`src/rtl/mem_req_initiator_if.sv`:
```
// Client request/response handshake and memory strobe bus for mem_req_initiator.
// The master modport is the initiator; the slave modport is the surrounding client and memory.
interface mem_req_initiator_if #(
  parameter int DATA_WIDTH  = 16,
  parameter int ADDR_WIDTH  = 14,
  parameter int RDATA_WIDTH = 8
);
  logic                   req_valid;
  logic                   req_ready;
  logic                   req_write;
  logic [ADDR_WIDTH-1:0]  req_addr;
  logic [DATA_WIDTH-1:0]  req_wdata;
  logic                   rsp_valid;
  logic                   rsp_ready;
  logic [RDATA_WIDTH-1:0] rsp_rdata;
  logic                   rsp_err;
  logic                   mem_re;
  logic                   mem_we;
  logic [ADDR_WIDTH-1:0]  mem_addr;
  logic [DATA_WIDTH-1:0]  mem_wdata;
  logic [RDATA_WIDTH-1:0] mem_rdata;
  logic                   mem_resp;
  logic                   stray_resp;

  modport master (
    input  req_valid, req_write, req_addr, req_wdata, rsp_ready, mem_rdata, mem_resp,
    output req_ready, rsp_valid, rsp_rdata, rsp_err, mem_re, mem_we, mem_addr, mem_wdata,
           stray_resp
  );

  modport slave (
    output req_valid, req_write, req_addr, req_wdata, rsp_ready, mem_rdata, mem_resp,
    input  req_ready, rsp_valid, rsp_rdata, rsp_err, mem_re, mem_we, mem_addr, mem_wdata,
           stray_resp
  );
endinterface

```
`src/rtl/mem_req_initiator.sv`:
```
// Single-outstanding memory request initiator: accepts a client request, strobes the
// memory until mem_resp or a wait timeout, then holds the response until the client takes it.
module mem_req_initiator #(
  parameter int DATA_WIDTH  = 16,
  parameter int ADDR_WIDTH  = 14,
  parameter int RDATA_WIDTH = 8,
  parameter int TIMEOUT     = 15
) (
  input  logic                  clk,
  input  logic                  reset_n,
  mem_req_initiator_if.master   bus
);

  typedef enum logic [1:0] {IDLE, ISSUE, RESP} state_t;

  localparam logic [7:0] TIMEOUT_CNT = TIMEOUT[7:0];

  state_t                 state;
  logic                   write_q;
  logic [7:0]             wait_cnt;
  logic                   mem_re_q;
  logic                   mem_we_q;
  logic [ADDR_WIDTH-1:0]  mem_addr_q;
  logic [DATA_WIDTH-1:0]  mem_wdata_q;
  logic [RDATA_WIDTH-1:0] rsp_rdata_q;
  logic                   rsp_err_q;
  logic                   stray_q;

  assign bus.req_ready  = (state == IDLE);
  assign bus.rsp_valid  = (state == RESP);
  assign bus.rsp_rdata  = rsp_rdata_q;
  assign bus.rsp_err    = rsp_err_q;
  assign bus.mem_re     = mem_re_q;
  assign bus.mem_we     = mem_we_q;
  assign bus.mem_addr   = mem_addr_q;
  assign bus.mem_wdata  = mem_wdata_q;
  assign bus.stray_resp = stray_q;

  // A response that beats the timeout on its final cycle still counts as a normal completion.
  always_ff @(posedge clk) begin
    if (!reset_n) begin
      state       <= IDLE;
      write_q     <= 1'b0;
      wait_cnt    <= 8'd0;
      mem_re_q    <= 1'b0;
      mem_we_q    <= 1'b0;
      mem_addr_q  <= '0;
      mem_wdata_q <= '0;
      rsp_rdata_q <= '0;
      rsp_err_q   <= 1'b0;
      stray_q     <= 1'b0;
    end else begin
      if (bus.mem_resp && (state != ISSUE)) begin
        stray_q <= 1'b1;
      end
      case (state)
        IDLE: begin
          if (bus.req_valid) begin
            write_q     <= bus.req_write;
            mem_addr_q  <= bus.req_addr;
            mem_wdata_q <= bus.req_wdata;
            mem_we_q    <= bus.req_write;
            mem_re_q    <= ~bus.req_write;
            wait_cnt    <= 8'd0;
            state       <= ISSUE;
          end
        end
        ISSUE: begin
          wait_cnt <= wait_cnt + 8'd1;
          if (bus.mem_resp) begin
            mem_re_q    <= 1'b0;
            mem_we_q    <= 1'b0;
            rsp_rdata_q <= write_q ? '0 : bus.mem_rdata;
            rsp_err_q   <= 1'b0;
            state       <= RESP;
          end else if ((wait_cnt + 8'd1) == TIMEOUT_CNT) begin
            mem_re_q    <= 1'b0;
            mem_we_q    <= 1'b0;
            rsp_rdata_q <= '0;
            rsp_err_q   <= 1'b1;
            state       <= RESP;
          end
        end
        RESP: begin
          if (bus.rsp_ready) begin
            state <= IDLE;
          end
        end
        default: state <= IDLE;
      endcase
    end
  end

endmodule

```
`src/flat_wrapper.sv`:
```
// flat-port wrapper written by rule: the top's interface ports become plain ports
module mem_req_initiator_flat 
#(
  parameter int DATA_WIDTH  = 16,
  parameter int ADDR_WIDTH  = 14,
  parameter int RDATA_WIDTH = 8,
  parameter int TIMEOUT     = 15
)
  (clk, reset_n, bus_req_valid, bus_req_write, bus_req_addr, bus_req_wdata, bus_rsp_ready, bus_mem_rdata, bus_mem_resp, bus_req_ready, bus_rsp_valid, bus_rsp_rdata, bus_rsp_err, bus_mem_re, bus_mem_we, bus_mem_addr, bus_mem_wdata, bus_stray_resp);
  mem_req_initiator_if #(.DATA_WIDTH(DATA_WIDTH), .ADDR_WIDTH(ADDR_WIDTH), .RDATA_WIDTH(RDATA_WIDTH)) bus_i ();
  input  logic clk;
  input  logic reset_n;
  input wire logic [$bits(bus_i.req_valid)-1:0] bus_req_valid;
  input wire logic [$bits(bus_i.req_write)-1:0] bus_req_write;
  input wire logic [$bits(bus_i.req_addr)-1:0] bus_req_addr;
  input wire logic [$bits(bus_i.req_wdata)-1:0] bus_req_wdata;
  input wire logic [$bits(bus_i.rsp_ready)-1:0] bus_rsp_ready;
  input wire logic [$bits(bus_i.mem_rdata)-1:0] bus_mem_rdata;
  input wire logic [$bits(bus_i.mem_resp)-1:0] bus_mem_resp;
  output wire logic [$bits(bus_i.req_ready)-1:0] bus_req_ready;
  output wire logic [$bits(bus_i.rsp_valid)-1:0] bus_rsp_valid;
  output wire logic [$bits(bus_i.rsp_rdata)-1:0] bus_rsp_rdata;
  output wire logic [$bits(bus_i.rsp_err)-1:0] bus_rsp_err;
  output wire logic [$bits(bus_i.mem_re)-1:0] bus_mem_re;
  output wire logic [$bits(bus_i.mem_we)-1:0] bus_mem_we;
  output wire logic [$bits(bus_i.mem_addr)-1:0] bus_mem_addr;
  output wire logic [$bits(bus_i.mem_wdata)-1:0] bus_mem_wdata;
  output wire logic [$bits(bus_i.stray_resp)-1:0] bus_stray_resp;
  assign bus_i.req_valid = bus_req_valid;
  assign bus_i.req_write = bus_req_write;
  assign bus_i.req_addr = bus_req_addr;
  assign bus_i.req_wdata = bus_req_wdata;
  assign bus_i.rsp_ready = bus_rsp_ready;
  assign bus_i.mem_rdata = bus_mem_rdata;
  assign bus_i.mem_resp = bus_mem_resp;
  assign bus_req_ready = bus_i.req_ready;
  assign bus_rsp_valid = bus_i.rsp_valid;
  assign bus_rsp_rdata = bus_i.rsp_rdata;
  assign bus_rsp_err = bus_i.rsp_err;
  assign bus_mem_re = bus_i.mem_re;
  assign bus_mem_we = bus_i.mem_we;
  assign bus_mem_addr = bus_i.mem_addr;
  assign bus_mem_wdata = bus_i.mem_wdata;
  assign bus_stray_resp = bus_i.stray_resp;
  mem_req_initiator #(.DATA_WIDTH(DATA_WIDTH), .ADDR_WIDTH(ADDR_WIDTH), .RDATA_WIDTH(RDATA_WIDTH), .TIMEOUT(TIMEOUT)) u_core (.clk(clk), .reset_n(reset_n), .bus(bus_i));
endmodule
```
`config.mk`:
```
export PLATFORM = ihp-sg13g2
export DESIGN_NAME = mem_req_initiator_flat
export DESIGN_NICKNAME = d
export VERILOG_FILES = /design/src/rtl/mem_req_initiator_if.sv /design/src/rtl/mem_req_initiator.sv /design/src/flat_wrapper.sv
export SDC_FILE = /design/constraint.sdc
export NUM_CORES = 1
export LEC_CHECK = 0
export BUFFER_PORTS_ARGS = -buffer_cell sg13g2_buf_2
export CORE_MARGIN = 20
export CORE_UTILIZATION = 42
export CTS_BUF_LIST = sg13g2_buf_8
export CTS_CLUSTER_SIZE = 7
export DETAILED_ROUTE_END_ITERATION = 16
export MAX_ROUTING_LAYER = Metal4
export PLACE_DENSITY = 0.74
export SKIP_CTS_REPAIR_TIMING = 1
export SLEW_MARGIN = 10
export SYNTH_ARGS = -nofsm -noshare
export SYNTH_HDL_FRONTEND = slang
export SYNTH_SLANG_ARGS = --single-unit
```
`constraint.sdc`:
```
create_clock -name clk -period 1.56 [get_ports clk]
set_input_delay 0.156 -clock clk [delete_from_list [all_inputs] [get_ports clk]]
set_output_delay 0.156 -clock clk [all_outputs]
set_load 0.005 [all_outputs]
```
**Word-level counts from Yosys, hierarchy flattened**

Index checks and enable logic that the tools add are counted.

- Register bits: 53
- Input port bits: 44
- Output and inout bits: 44

- $add $sub $neg: 1
- Equal/unequal tests: 7
- Mux-type cells: 18
- Bitwise gates (word level): 1
- Reductions and logical operators: 9

Operators by type and width:

| kind | number |
|---|---|
| 8-bit two-way mux | 4 |
| 8-bit case mux with 2 select lines | 1 |
| 8-bit by 1-bit adder with 8-bit output (second input constant) | 1 |
| 8-bit by 4-bit equality test with 1-bit output (second input constant) | 1 |
| 2-bit two-way mux | 4 |
| 1-bit two-way mux | 6 |
| 2-bit case mux with 3 select lines | 1 |
| 2-bit AND reduction | 3 |
| 3-bit AND reduction | 2 |
| 2-bit != test (second input constant) | 2 |
| 1-bit case mux with 2 select lines | 2 |
| 2-bit nonzero test | 2 |
| 3-bit by 2-bit != test with 1-bit output (second input constant) | 1 |
| 2-bit by 1-bit equality test with 1-bit output (second input constant) | 1 |
| 2-bit equality test (second input constant) | 1 |
| 2-bit zero test | 1 |
| 2-bit by 1-bit != test with 1-bit output (second input constant) | 1 |
| 1-bit logical AND | 1 |
| 1-bit NOT | 1 |

**Logic depth before layout (Yosys ltp)**

Gate-level depths: netlist of run 1.

- Depth in word-level cells: 5
- Mapped depth: 7
- Depth with buffers taken out: 4

**Worst setup path after synthesis of run 1**

No wires, ideal clock.

- Kind: register to register
- Start: register u_core.wait_cnt[4]
- End: register u_core.rsp_rdata_q[0], in the netlist u_core.bus.rsp_rdata[0]
- Data arrival time: 859 ps
- Required time: 1,434 ps
- Slack: 575 ps
- Stages on the path, launching flop included: 6
- Path buffers: 1
- Period minus slack after synthesis: 985 ps
- Path through: dfrbpq_1 nor4_1 nand4_1 buf_2 a221oi_1 nor3_1

- Longest elaborated chain between the ends: 4

Ends and longest elaborated chain:

| element | line | source |
|---|---|---|
| from (decl) | mem_req_initiator.sv:20 | `logic [7:0] wait_cnt;` |
| from (signal assigned) | mem_req_initiator.sv:69 | `wait_cnt <= wait_cnt + 8'd1;` |
| 8-bit by 1-bit adder with 8-bit output | mem_req_initiator.sv:76 | `end else if ((wait_cnt + 8'd1) == TIMEOUT_CNT) begin` |
| 8-bit by 4-bit equality test with 1-bit output | mem_req_initiator.sv:76 |  |
| 2-bit nonzero test (no line) | n/a |  |
| 2-bit AND reduction (no line) | n/a |  |
| to (signal assigned) | mem_req_initiator.sv:73 | `rsp_rdata_q <= write_q ? '0 : bus.mem_rdata;` |
| to (decl) | mem_req_initiator.sv:25 | `logic [RDATA_WIDTH-1:0] rsp_rdata_q;` |

Every way passes these cells.
A chain may end at the register's enable or synchronous reset.

**Final worst setup path of run 1**

- Start: register u_core.wait_cnt[4]
- End: register u_core.rsp_rdata_q[3], in the netlist u_core.bus.rsp_rdata[3]

The elaborated chain is that of the path after synthesis.

==> results.yml, run 1 <==
floorplanning:
  die_area_um2: 20700
  core_um2: 10200
  initial_core_util_pct: 44.4
  fp-row-count: 26
  die_h_um: 144
  dieWidth_um: 144
  tap_cells: 0
  io_pins: 88
worst_hold_path:
  min_path_type: "input pin to flop"
  holdPathEnd: "u_core.wait_cnt[6]$_SDFFE_PN0P_"
  hp-start: "reset_n"
  min_path_cells: 3
synth:
  ys_ff_latch: 53
  syn-cell-area_um2: 4530
  ys_types: 27
  ys_warn_count: 1
  syn-instance-count: 264
  ys_seq_area_share_pct: 57.3
  avgSynthCellArea_um2: 17.2
routing:
  wl_um: 9780
  post-route-drc-count: 0
  drtPass1Iterations: 4
  via_count: 2305
  wl_per_cell_um: 23.2
  drtAntennaViolNets: 0
  vias_per_cell: 5.46
  drt-initial-drc-count: 149
place:
  portBuffers: 87
  dp_hpwl_um: 7960
  placedCellCount: 410
  place_congestion: 0.658
clock_network:
  cts_root_buffer: "buf_8"
  insertion_delay_ps: 180
  cts.sinks: 53
  h-tree-depth: 3
  clkSlewWorstSetupHoldPaths_ps: 30
  cts_buffers: 9
  cts_tree: "built"
  clk_path_buf_depth: 2
global_routing:
  grt_use_total_pct: 9.04
  grt_max_degree: 9
  grt_pass1_vias: 2372
  grt_overflow: 0
  grt_pass1_wl_um: 14900
  antenna_found_initial: 0
final_layout:
  diodes: 0
  layout-drive-gt1-share_pct: 23.5
  instances_no_fill: 422
  area_growth_syn_to_layout_pct: 31.0
  layout.nets: 465
  fillers: 556
flow_run:
  drv_cap: 0
pwr:
  power_density_nw_per_um2: 500
  p_leak_nw: 295
  max-vdd-ir-drop_uv: 5660
sta:
  drv_slew: 0
  rsz0062_at_grt: "false"
  fanout_violations: 0
  fmax_ghz: 0.754
  slew_headroom_pct: 84.6
  skew_ps: 3.79
  tightest_slew_ps: 386
  min_period_ps: 1330
  setup_viol: 0
  finalCritPeriodShare_pct: 85.0
  setup_tns_ps: 0
  hold_violations: 0
worst_setup_path:
  r2r-end: "u_core.bus.rsp_rdata[3]$_SDFFE_PN0P_"
  required_ps: 1610
  r2r_cells: 5
  regToRegStartpoint: "u_core.wait_cnt[4]$_SDFFE_PN0P_"
  ff2ff_setup_slack_ps: 230
  path_cells: "nor4_1, nand4_1, buf_1, a221oi_1, nor3_1"
  slowest_delay_ps: 380
  arrival_ps: 1380
  critical_path_class: "flop to flop"
  worstPathMaxFanout: 8
  start_kind: "flop"
  cp_slowest_cell: "nand4_1"
  cp-end-kind: "flop"
outcome:
  outcome: "finished clean"
area by class of cell:
type	instances	area [um2]	share of cell area (%)
clock inverters	3	16.3	0.275
repair buffers	116	1000	16.8
flip-flops and latches	53	2600	43.7
inverters	8	43.5	0.734
clock buffers	9	212	3.58
multi-input cells	180	1680	28.3
tie cells	53	385	6.48
cells by family after synthesis:
group | count (synthesis) | share of synthesized area, %
other cells | 1 | 0.160
simple gates | 107 | 20.5
mux | 4 | 1.60
compound gates | 69 | 15.1
buf+inv | 30 | 5.37
flops | 53 | 57.3
routing by layer:
metal	track usage (%)	wire length (um)	up-vias	share of wire, %
Metal1	-	-	1235	-
Metal5	-	0	-	0
Metal3	11.1	4710	30	48
Metal4	0	139	0	1.4
Metal2	15.4	4930	1040	50
synth_stat cells:
master | n | area, um2
o21ai_1 | 5 | 45.4
nor3_2 | 1 | 16.3
a221oi_1 | 9 | 131
or2_1 | 1 | 9.07
nor2_2 | 1 | 10.9
nor3_1 | 9 | 81.6
a22oi_1 | 2 | 21.7
buf_1 | 16 | 116
and4_1 | 2 | 29.0
nor2b_1 | 2 | 18.1
a21o_1 | 1 | 12.7
nand3_1 | 35 | 318
and3_1 | 1 | 12.7
nand3b_1 | 1 | 12.7
nand2_1 | 38 | 276
nor4_1 | 1 | 10.9
tiehi | 1 | 7.26
nor2_1 | 9 | 65.3
buf_8 | 2 | 47.2
nand2b_1 | 1 | 9.07
dfrbpq_1 | 53 | 2600
nand2b_2 | 1 | 14.5
buf_2 | 4 | 36.3
inv_1 | 8 | 43.5
nand4_1 | 4 | 43.5
a21oi_1 | 52 | 472
mux2_1 | 4 | 72.6
state kept, by name, indices dropped and copies added (netlist names):
| register | cells |
|---|---|
| u_core.bus.mem_re | 1 |
| u_core.state | 2 |
| u_core.bus.mem_we | 1 |
| u_core.bus.stray_resp | 1 |
| u_core.bus.rsp_err | 1 |
| u_core.bus.mem_wdata | 16 |
| u_core.bus.rsp_rdata | 8 |
| u_core.write_q | 1 |
| u_core.bus.mem_addr | 14 |
| u_core.wait_cnt | 8 |
stage by stage:
| stage | util, % | instance area, um2 | setup WS [ps] | total power [mW] | hold WS, ps |
|---|---|---|---|---|---|
| floorplan | - | 4910 | 575 | 2.10 | 242 |
| CTS | 58.2 | 5930 | 249 | 2.99 | 140 |
| finish | 58.2 | 5930 | 234 | 2.97 | 144 |
| global route | 58.2 | 5930 | 87.1 | 3.07 | 144 |
| detailed placement | 56.0 | 5710 | 257 | 2.23 | 277 |
| global placement | 56.0 | 5710 | 287 | 2.22 | 276 |
worst max-delay path: cells and delay by family, from the launching register on:
| kind | cells | cell delay [ps] |
|---|---|---|
| buffers and inverters | 1 | 200 |
| AND/OR/NAND/NOR | 3 | 630 |
| flip-flops | 1 | 230 |
| AO/OA/AOI/OAI | 1 | 140 |
where the power goes:
group / total (mW) / switching, mW / internal, mW
sequential: 1.95 / 0.0264 / 1.92
clock: 0.757 / 0.327 / 0.430
combinational: 0.261 / 0.149 / 0.112
total: 2.97 / 0.502 / 2.47
placed cells by master, fill, tap and decap left out, drive strengths merged, types with 4 or more instances in the layout:
| cell type | Yosys | final |
|---|---|---|
| a21oi | 52 | 52 |
| a221oi | 9 | 9 |
| buf | 22 | 125 |
| dfrbpq | 53 | 53 |
| inv | 8 | 11 |
| mux2 | 4 | 4 |
| nand2 | 38 | 38 |
| nand3 | 35 | 35 |
| nand4 | 4 | 4 |
| nor2 | 10 | 10 |
| nor3 | 10 | 10 |
| o21ai | 5 | 5 |
| tiehi | 1 | 53 |
worst max-delay path by stage:
stage                                     from                                    to  slack [ps]  cells after the start
2_1_floorplan  u_core.wait_cnt[4]$_SDFFE_PN0P_  u_core.bus.rsp_rdata[0]$_SDFFE_PN0P_         580                      5
3_3_place_gp   u_core.wait_cnt[4]$_SDFFE_PN0P_  u_core.bus.rsp_rdata[6]$_SDFFE_PN0P_         290                      5
3_5_place_dp   u_core.wait_cnt[4]$_SDFFE_PN0P_  u_core.bus.rsp_rdata[3]$_SDFFE_PN0P_         260                      5
4_1_cts        u_core.wait_cnt[4]$_SDFFE_PN0P_  u_core.bus.rsp_rdata[3]$_SDFFE_PN0P_         250                      5
5_1_grt        u_core.wait_cnt[4]$_SDFFE_PN0P_  u_core.bus.rsp_rdata[3]$_SDFFE_PN0P_          90                      5
6_report       u_core.wait_cnt[4]$_SDFFE_PN0P_  u_core.bus.rsp_rdata[3]$_SDFFE_PN0P_         230                      5
Power figures use the tool's default switching activity.
==> inputs of run 2 (changes only) <==
Settings changed: ABC_AREA set to 1, PLACE_DENSITY 0.74 to 0.75.
==> results.yml, run 2 <==
outcome:
  outcome: "finished clean"
sta:
  tightest_slew_ps: 259
  finalCritPeriodShare_pct: 84.7
  setup_viol: 0
  slew_headroom_pct: 89.7
  fmax_ghz: 0.757
  setup_tns_ps: 0
  drv_slew: 0
  fanout_violations: 0
  min_period_ps: 1320
  rsz0062_at_grt: "false"
  skew_ps: 3.49
  hold_violations: 0
final_layout:
  area_growth_syn_to_layout_pct: 33.3
  largest_reg_flops: 16
  fin_area_um2: 5820
  layout_commonest_cell: "buf_2"
  mostFrequentLayoutCells: "buf_2, dfrbpq_1, tiehi"
  layout-drive-gt1-share_pct: 24.7
  instances_no_fill: 434
  layout.nets: 477
  diodes: 0
synth:
  syn-cell-area_um2: 4370
  yosysTopAreaCellShare_pct: 59.5
  ys_seq_area_share_pct: 59.5
  ys_types: 22
  synthTopCellsByCount: "dfrbpq_1, a21oi_1, inv_1"
  synth-main-ff-cell: "dfrbpq_1"
  synth_area_leaders: "dfrbpq_1, a21oi_1, o21ai_1, inv_1, nand2_1"
  synth_top_cell_by_area: "dfrbpq_1"
  post-synth-top-count-cell: "dfrbpq_1"
  ys_warn_count: 1
  ys_ff_latch: 53
  syn-instance-count: 274
  avgSynthCellArea_um2: 15.9
clock_network:
  cts_root_buffer: "buf_8"
  clkSlewWorstSetupHoldPaths_ps: 30
  h-tree-depth: 3
  insertion_delay_ps: 170
  cts.sinks: 53
  cts_buffers: 9
  cts_tree: "built"
  clk_path_buf_depth: 2
routing:
  drtAntennaViolNets: 0
  metal4_length_um: 99
  drtPass1Iterations: 4
  wl_metal3_um: 3740
  drt-initial-drc-count: 72
  via_count: 2044
  wl_um: 8790
  post-route-drc-count: 0
  wl_metal2_um: 4940
  wl_per_cell_um: 20.2
  vias_per_cell: 4.71
pwr:
  p_switching_uw: 506
  power_density_nw_per_um2: 518
  max-vdd-ir-drop_uv: 6440
  swShare_pct: 16.8
  p_comb_share_pct: 9.3
  p_leak_nw: 288
  p_clk_share_pct: 24.9
  p_seq_share_pct: 65.9
  p_int_mw: 2.51
flow_run:
  drv_cap: 0
worst_setup_path:
  path_buf_inv: 1
  worstPathMaxFanout: 8
  arrival_ps: 1370
  slowest_delay_ps: 220
  critical_path_class: "flop to flop"
  start_kind: "flop"
  cpMostUsedCell: "nand2_2"
  cp-end-kind: "flop"
  cp_slowest_cell: "dfrbpq_1"
  path_cells: "nand2_2, inv_2, nand3_1, xnor2_1, nor2_2, nand2_2, nand2_2, nand2_2, nand2_1, nand2_1, nor2_1"
  cpLargestDelayFamily: "simple AND/OR/NAND/NOR gates"
  required_ps: 1610
worst_hold_path:
  min_path_type: "input pin to flop"
global_routing:
  grt_pass1_wl_um: 13600
  grt_pass1_vias: 2210
  grt_use_total_pct: 8.52
  metal2_usage_pct: 15.8
  gr-max-usage-layer: "Metal2"
  grtUsagemetal3_pct: 9.48
  grt_max_degree: 9
  gr-usage-metal4_pct: 0
  grt_overflow: 0
  antenna_found_initial: 0
floorplanning:
  dieWidth_um: 142
  die_area_um2: 20200
  die_h_um: 142
  tap_cells: 0
  core_um2: 10000
  fp-row-count: 26
  io_pins: 88
  initial_core_util_pct: 43.7
place:
  dp_hpwl_um: 7350
  placedCellCount: 422
  place_congestion: 0.688
  placed_area_um2: 5590
  portBuffers: 87
## run 2: changes by cell type after synthesis, sizes merged, moves of 9 or more
cell    before  now
nor2        10   22
o21ai        5   36
a221oi       9    0
nand3       35   11
buf         22   13
inv          8   45
## run 2: final timing paths
kind	slack, ps	cells after the start	end	start
setup reg to reg	240	11	u_core.bus.rsp_rdata[1]$_SDFFE_PN0P_	u_core.wait_cnt[0]$_SDFFE_PN0P_
setup / recovery	240	11	u_core.bus.rsp_rdata[1]$_SDFFE_PN0P_	u_core.wait_cnt[0]$_SDFFE_PN0P_
hold / removal	180	3	u_core.bus.mem_re$_SDFFE_PN0P_	bus_req_write
hold reg to reg	280	2	u_core.bus.mem_wdata[1]$_SDFFE_PN0P_	u_core.bus.mem_wdata[1]$_SDFFE_PN0P_
## run 2: per-stage QoR
step | total power, mW | hold slack (ps) | util, % | worst slack [ps]
floorplan | 2.13 | 267 | - | 435
global placement | 2.28 | 274 | 55.9 | 357
detailed placement | 2.29 | 278 | 55.9 | 258
CTS | 3.05 | 171 | 58.2 | 246
finish | 3.01 | 181 | 58.2 | 238
global route | 3.13 | 179 | 58.2 | 115
## run 2: worst min-delay path, cell delays in order
cell	delay, ps
buf_2	60
nor3_1	30
nand2b_1	70
## run 2: cell families after synthesis
group	Yosys count	share of synthesized area (%)
compound gates	82	17.0
flops	53	59.5
simple gates	78	14.6
buf+inv	58	8.10
other cells	1	0.166
xor+xnor	2	0.665
## run 2: area by class of cell
cell class,instances,area [um2]
fill,561,4180
sequential,53,2600
multi-input combinational,162,1410
timing repair buffer,109,951
tie,53,385
inverter,45,252
clock buffer,9,212
clock inverter,3,16.3
## run 2: power groups by stage
| stage | registers [mW] | clock network [mW] | logic, mW |
|---|---|---|---|
| 2_1_floorplan | 2.00 | 0 | 0.132 |
| 3_3_place_gp | 2.00 | 0 | 0.275 |
| 3_5_place_dp | 2.00 | 0 | 0.282 |
| 4_1_cts | 1.99 | 0.776 | 0.283 |
| 5_1_grt | 1.99 | 0.820 | 0.318 |
| 6_report | 1.99 | 0.749 | 0.280 |
## run 2: metal layers
layer / vias to the layer above / part of all wire, %
Metal1: 1187 / -
Metal2: 842 / 56
Metal3: 15 / 43
Metal4: 0 / 1.1
Metal5: - / 0
==> inputs of run 3 (changes only) <==
Clock period 1.56 ns to 1.29 ns, I/O delays scaled along.
==> results.yml, run 3 (synthesis results as in run 2) <==
outcome:
  outcome: "finished clean"
place:
  portBuffers: 87
  placed_area_um2: 5620
  placedCellCount: 425
  place_congestion: 0.688
  dp_hpwl_um: 7430
final_layout:
  area_growth_syn_to_layout_pct: 36.0
  layout-drive-gt1-share_pct: 26.2
  mostFrequentLayoutCells: "buf_2, tiehi, dfrbpq_1"
  diodes: 0
  fin_area_um2: 5940
  instances_no_fill: 446
  largest_reg_flops: 16
  layout_commonest_cell: "buf_2"
  layout.nets: 489
sta:
  finalCritPeriodShare_pct: 98.0
  fmax_ghz: 0.791
  skew_ps: 2.81
  slew_headroom_pct: 87.5
  setup_viol: 0
  drv_slew: 0
  min_period_ps: 1260
  setup_tns_ps: 0
  hold_violations: 0
  fanout_violations: 0
  rsz0062_at_grt: "true"
  tightest_slew_ps: 314
  worst_hold_slack_ps: 156
routing:
  wl_um: 9080
  drtAntennaViolNets: 0
  wl_per_cell_um: 20.4
  drt-initial-drc-count: 63
  post-route-drc-count: 0
  via_count: 2139
  drtPass1Iterations: 4
  vias_per_cell: 4.80
floorplanning:
  tap_cells: 0
  die_area_um2: 20200
  die_h_um: 142
  io_pins: 88
  dieWidth_um: 142
  core_um2: 10000
  fp-row-count: 26
  initial_core_util_pct: 43.7
clock_network:
  insertion_delay_ps: 170
  cts.sinks: 53
  cts_root_buffer: "buf_8"
  clk_path_buf_depth: 2
  cts_tree: "built"
  cts_buffers: 9
  h-tree-depth: 3
  clkSlewWorstSetupHoldPaths_ps: 30
pwr:
  p_seq_share_pct: 65.7
  p_int_mw: 3.04
  max-vdd-ir-drop_uv: 12800
  p_leak_nw: 282
  p_switching_uw: 617
  swShare_pct: 16.9
  p_clk_share_pct: 24.8
  p_comb_share_pct: 9.5
  power_density_nw_per_um2: 616
flow_run:
  drv_cap: 0
global_routing:
  grt_use_total_pct: 8.71
  grt_max_degree: 9
  grt_pass1_vias: 2257
  grt_pass1_wl_um: 14000
  antenna_found_initial: 0
  grt_overflow: 0
worst_setup_path:
  start_kind: "flop"
  required_ps: 1340
  arrival_ps: 1310
  crit_start: "u_core.wait_cnt[2]$_SDFFE_PN0P_"
  worstPathMaxFanout: 7
  regToRegStartpoint: "u_core.wait_cnt[2]$_SDFFE_PN0P_"
  cp-end-kind: "flop"
  critical_path_class: "flop to flop"
worst_hold_path:
  hp-start: "bus_mem_resp"
  min_path_type: "input pin to flop"
run 3: worst paths after layout:
kind,cells past startpoint,slack (ps),end
worst min-delay path,3,160,u_core.bus.stray_resp$_SDFFE_PN0P_
worst min register to register,2,280,u_core.bus.stray_resp$_SDFFE_PN0P_
worst max register to register,10,30,u_core.bus.rsp_err$_SDFFE_PN0P_
worst max-delay path,10,30,u_core.bus.rsp_err$_SDFFE_PN0P_
run 3: metrics by stage:
stage	util (%)	power, mW	setup WS (ps)
after floorplan	-	2.58	165
after global placement	56.2	2.76	104
after detailed placement	56.2	2.77	49.0
after CTS	58.5	3.69	39.5
after global routing	59.4	3.79	-68.5
final	59.4	3.66	25.3
run 3: layer usage:
layer | GRT usage (%) | vias to the layer above | wire (um)
Metal1 | - | 1212 | -
Metal2 | 16.0 | 906 | 5060
Metal3 | 9.73 | 21 | 3880
Metal4 | 0.117 | 0 | 133
Metal5 | - | - | 0
run 3: worst max-delay path, stage by stage, from the launching register on:
cell and delay (ps):
dfrbpq_2 190, nand2_2 70, nor2b_2 70, nand3_1 160
xnor2_1 170, nor2_2 80, nand2_2 60, nand2_2 40
nand2_2 120, buf_1 110, a21oi_2 60
run 3: final cells by class:
| cell class | count | area [um2] |
|---|---|---|
| Clock buffer | 9 | 212 |
| Clock inverter | 3 | 16.3 |
| Fill cell | 569 | 4060 |
| Inverter | 45 | 252 |
| Multi-Input combinational cell | 162 | 1430 |
| Sequential cell | 53 | 2600 |
| Tie cell | 53 | 385 |
| Timing Repair Buffer | 121 | 1040 |
run 3: power groups by stage:
stage | sequential [mW] | clock (mW) | combinational (mW)
after floorplan | 2.42 | 0 | 0.159
after global placement | 2.42 | 0 | 0.337
after detailed placement | 2.42 | 0 | 0.346
after CTS | 2.40 | 0.939 | 0.347
after global routing | 2.41 | 0.984 | 0.393
final | 2.40 | 0.908 | 0.348
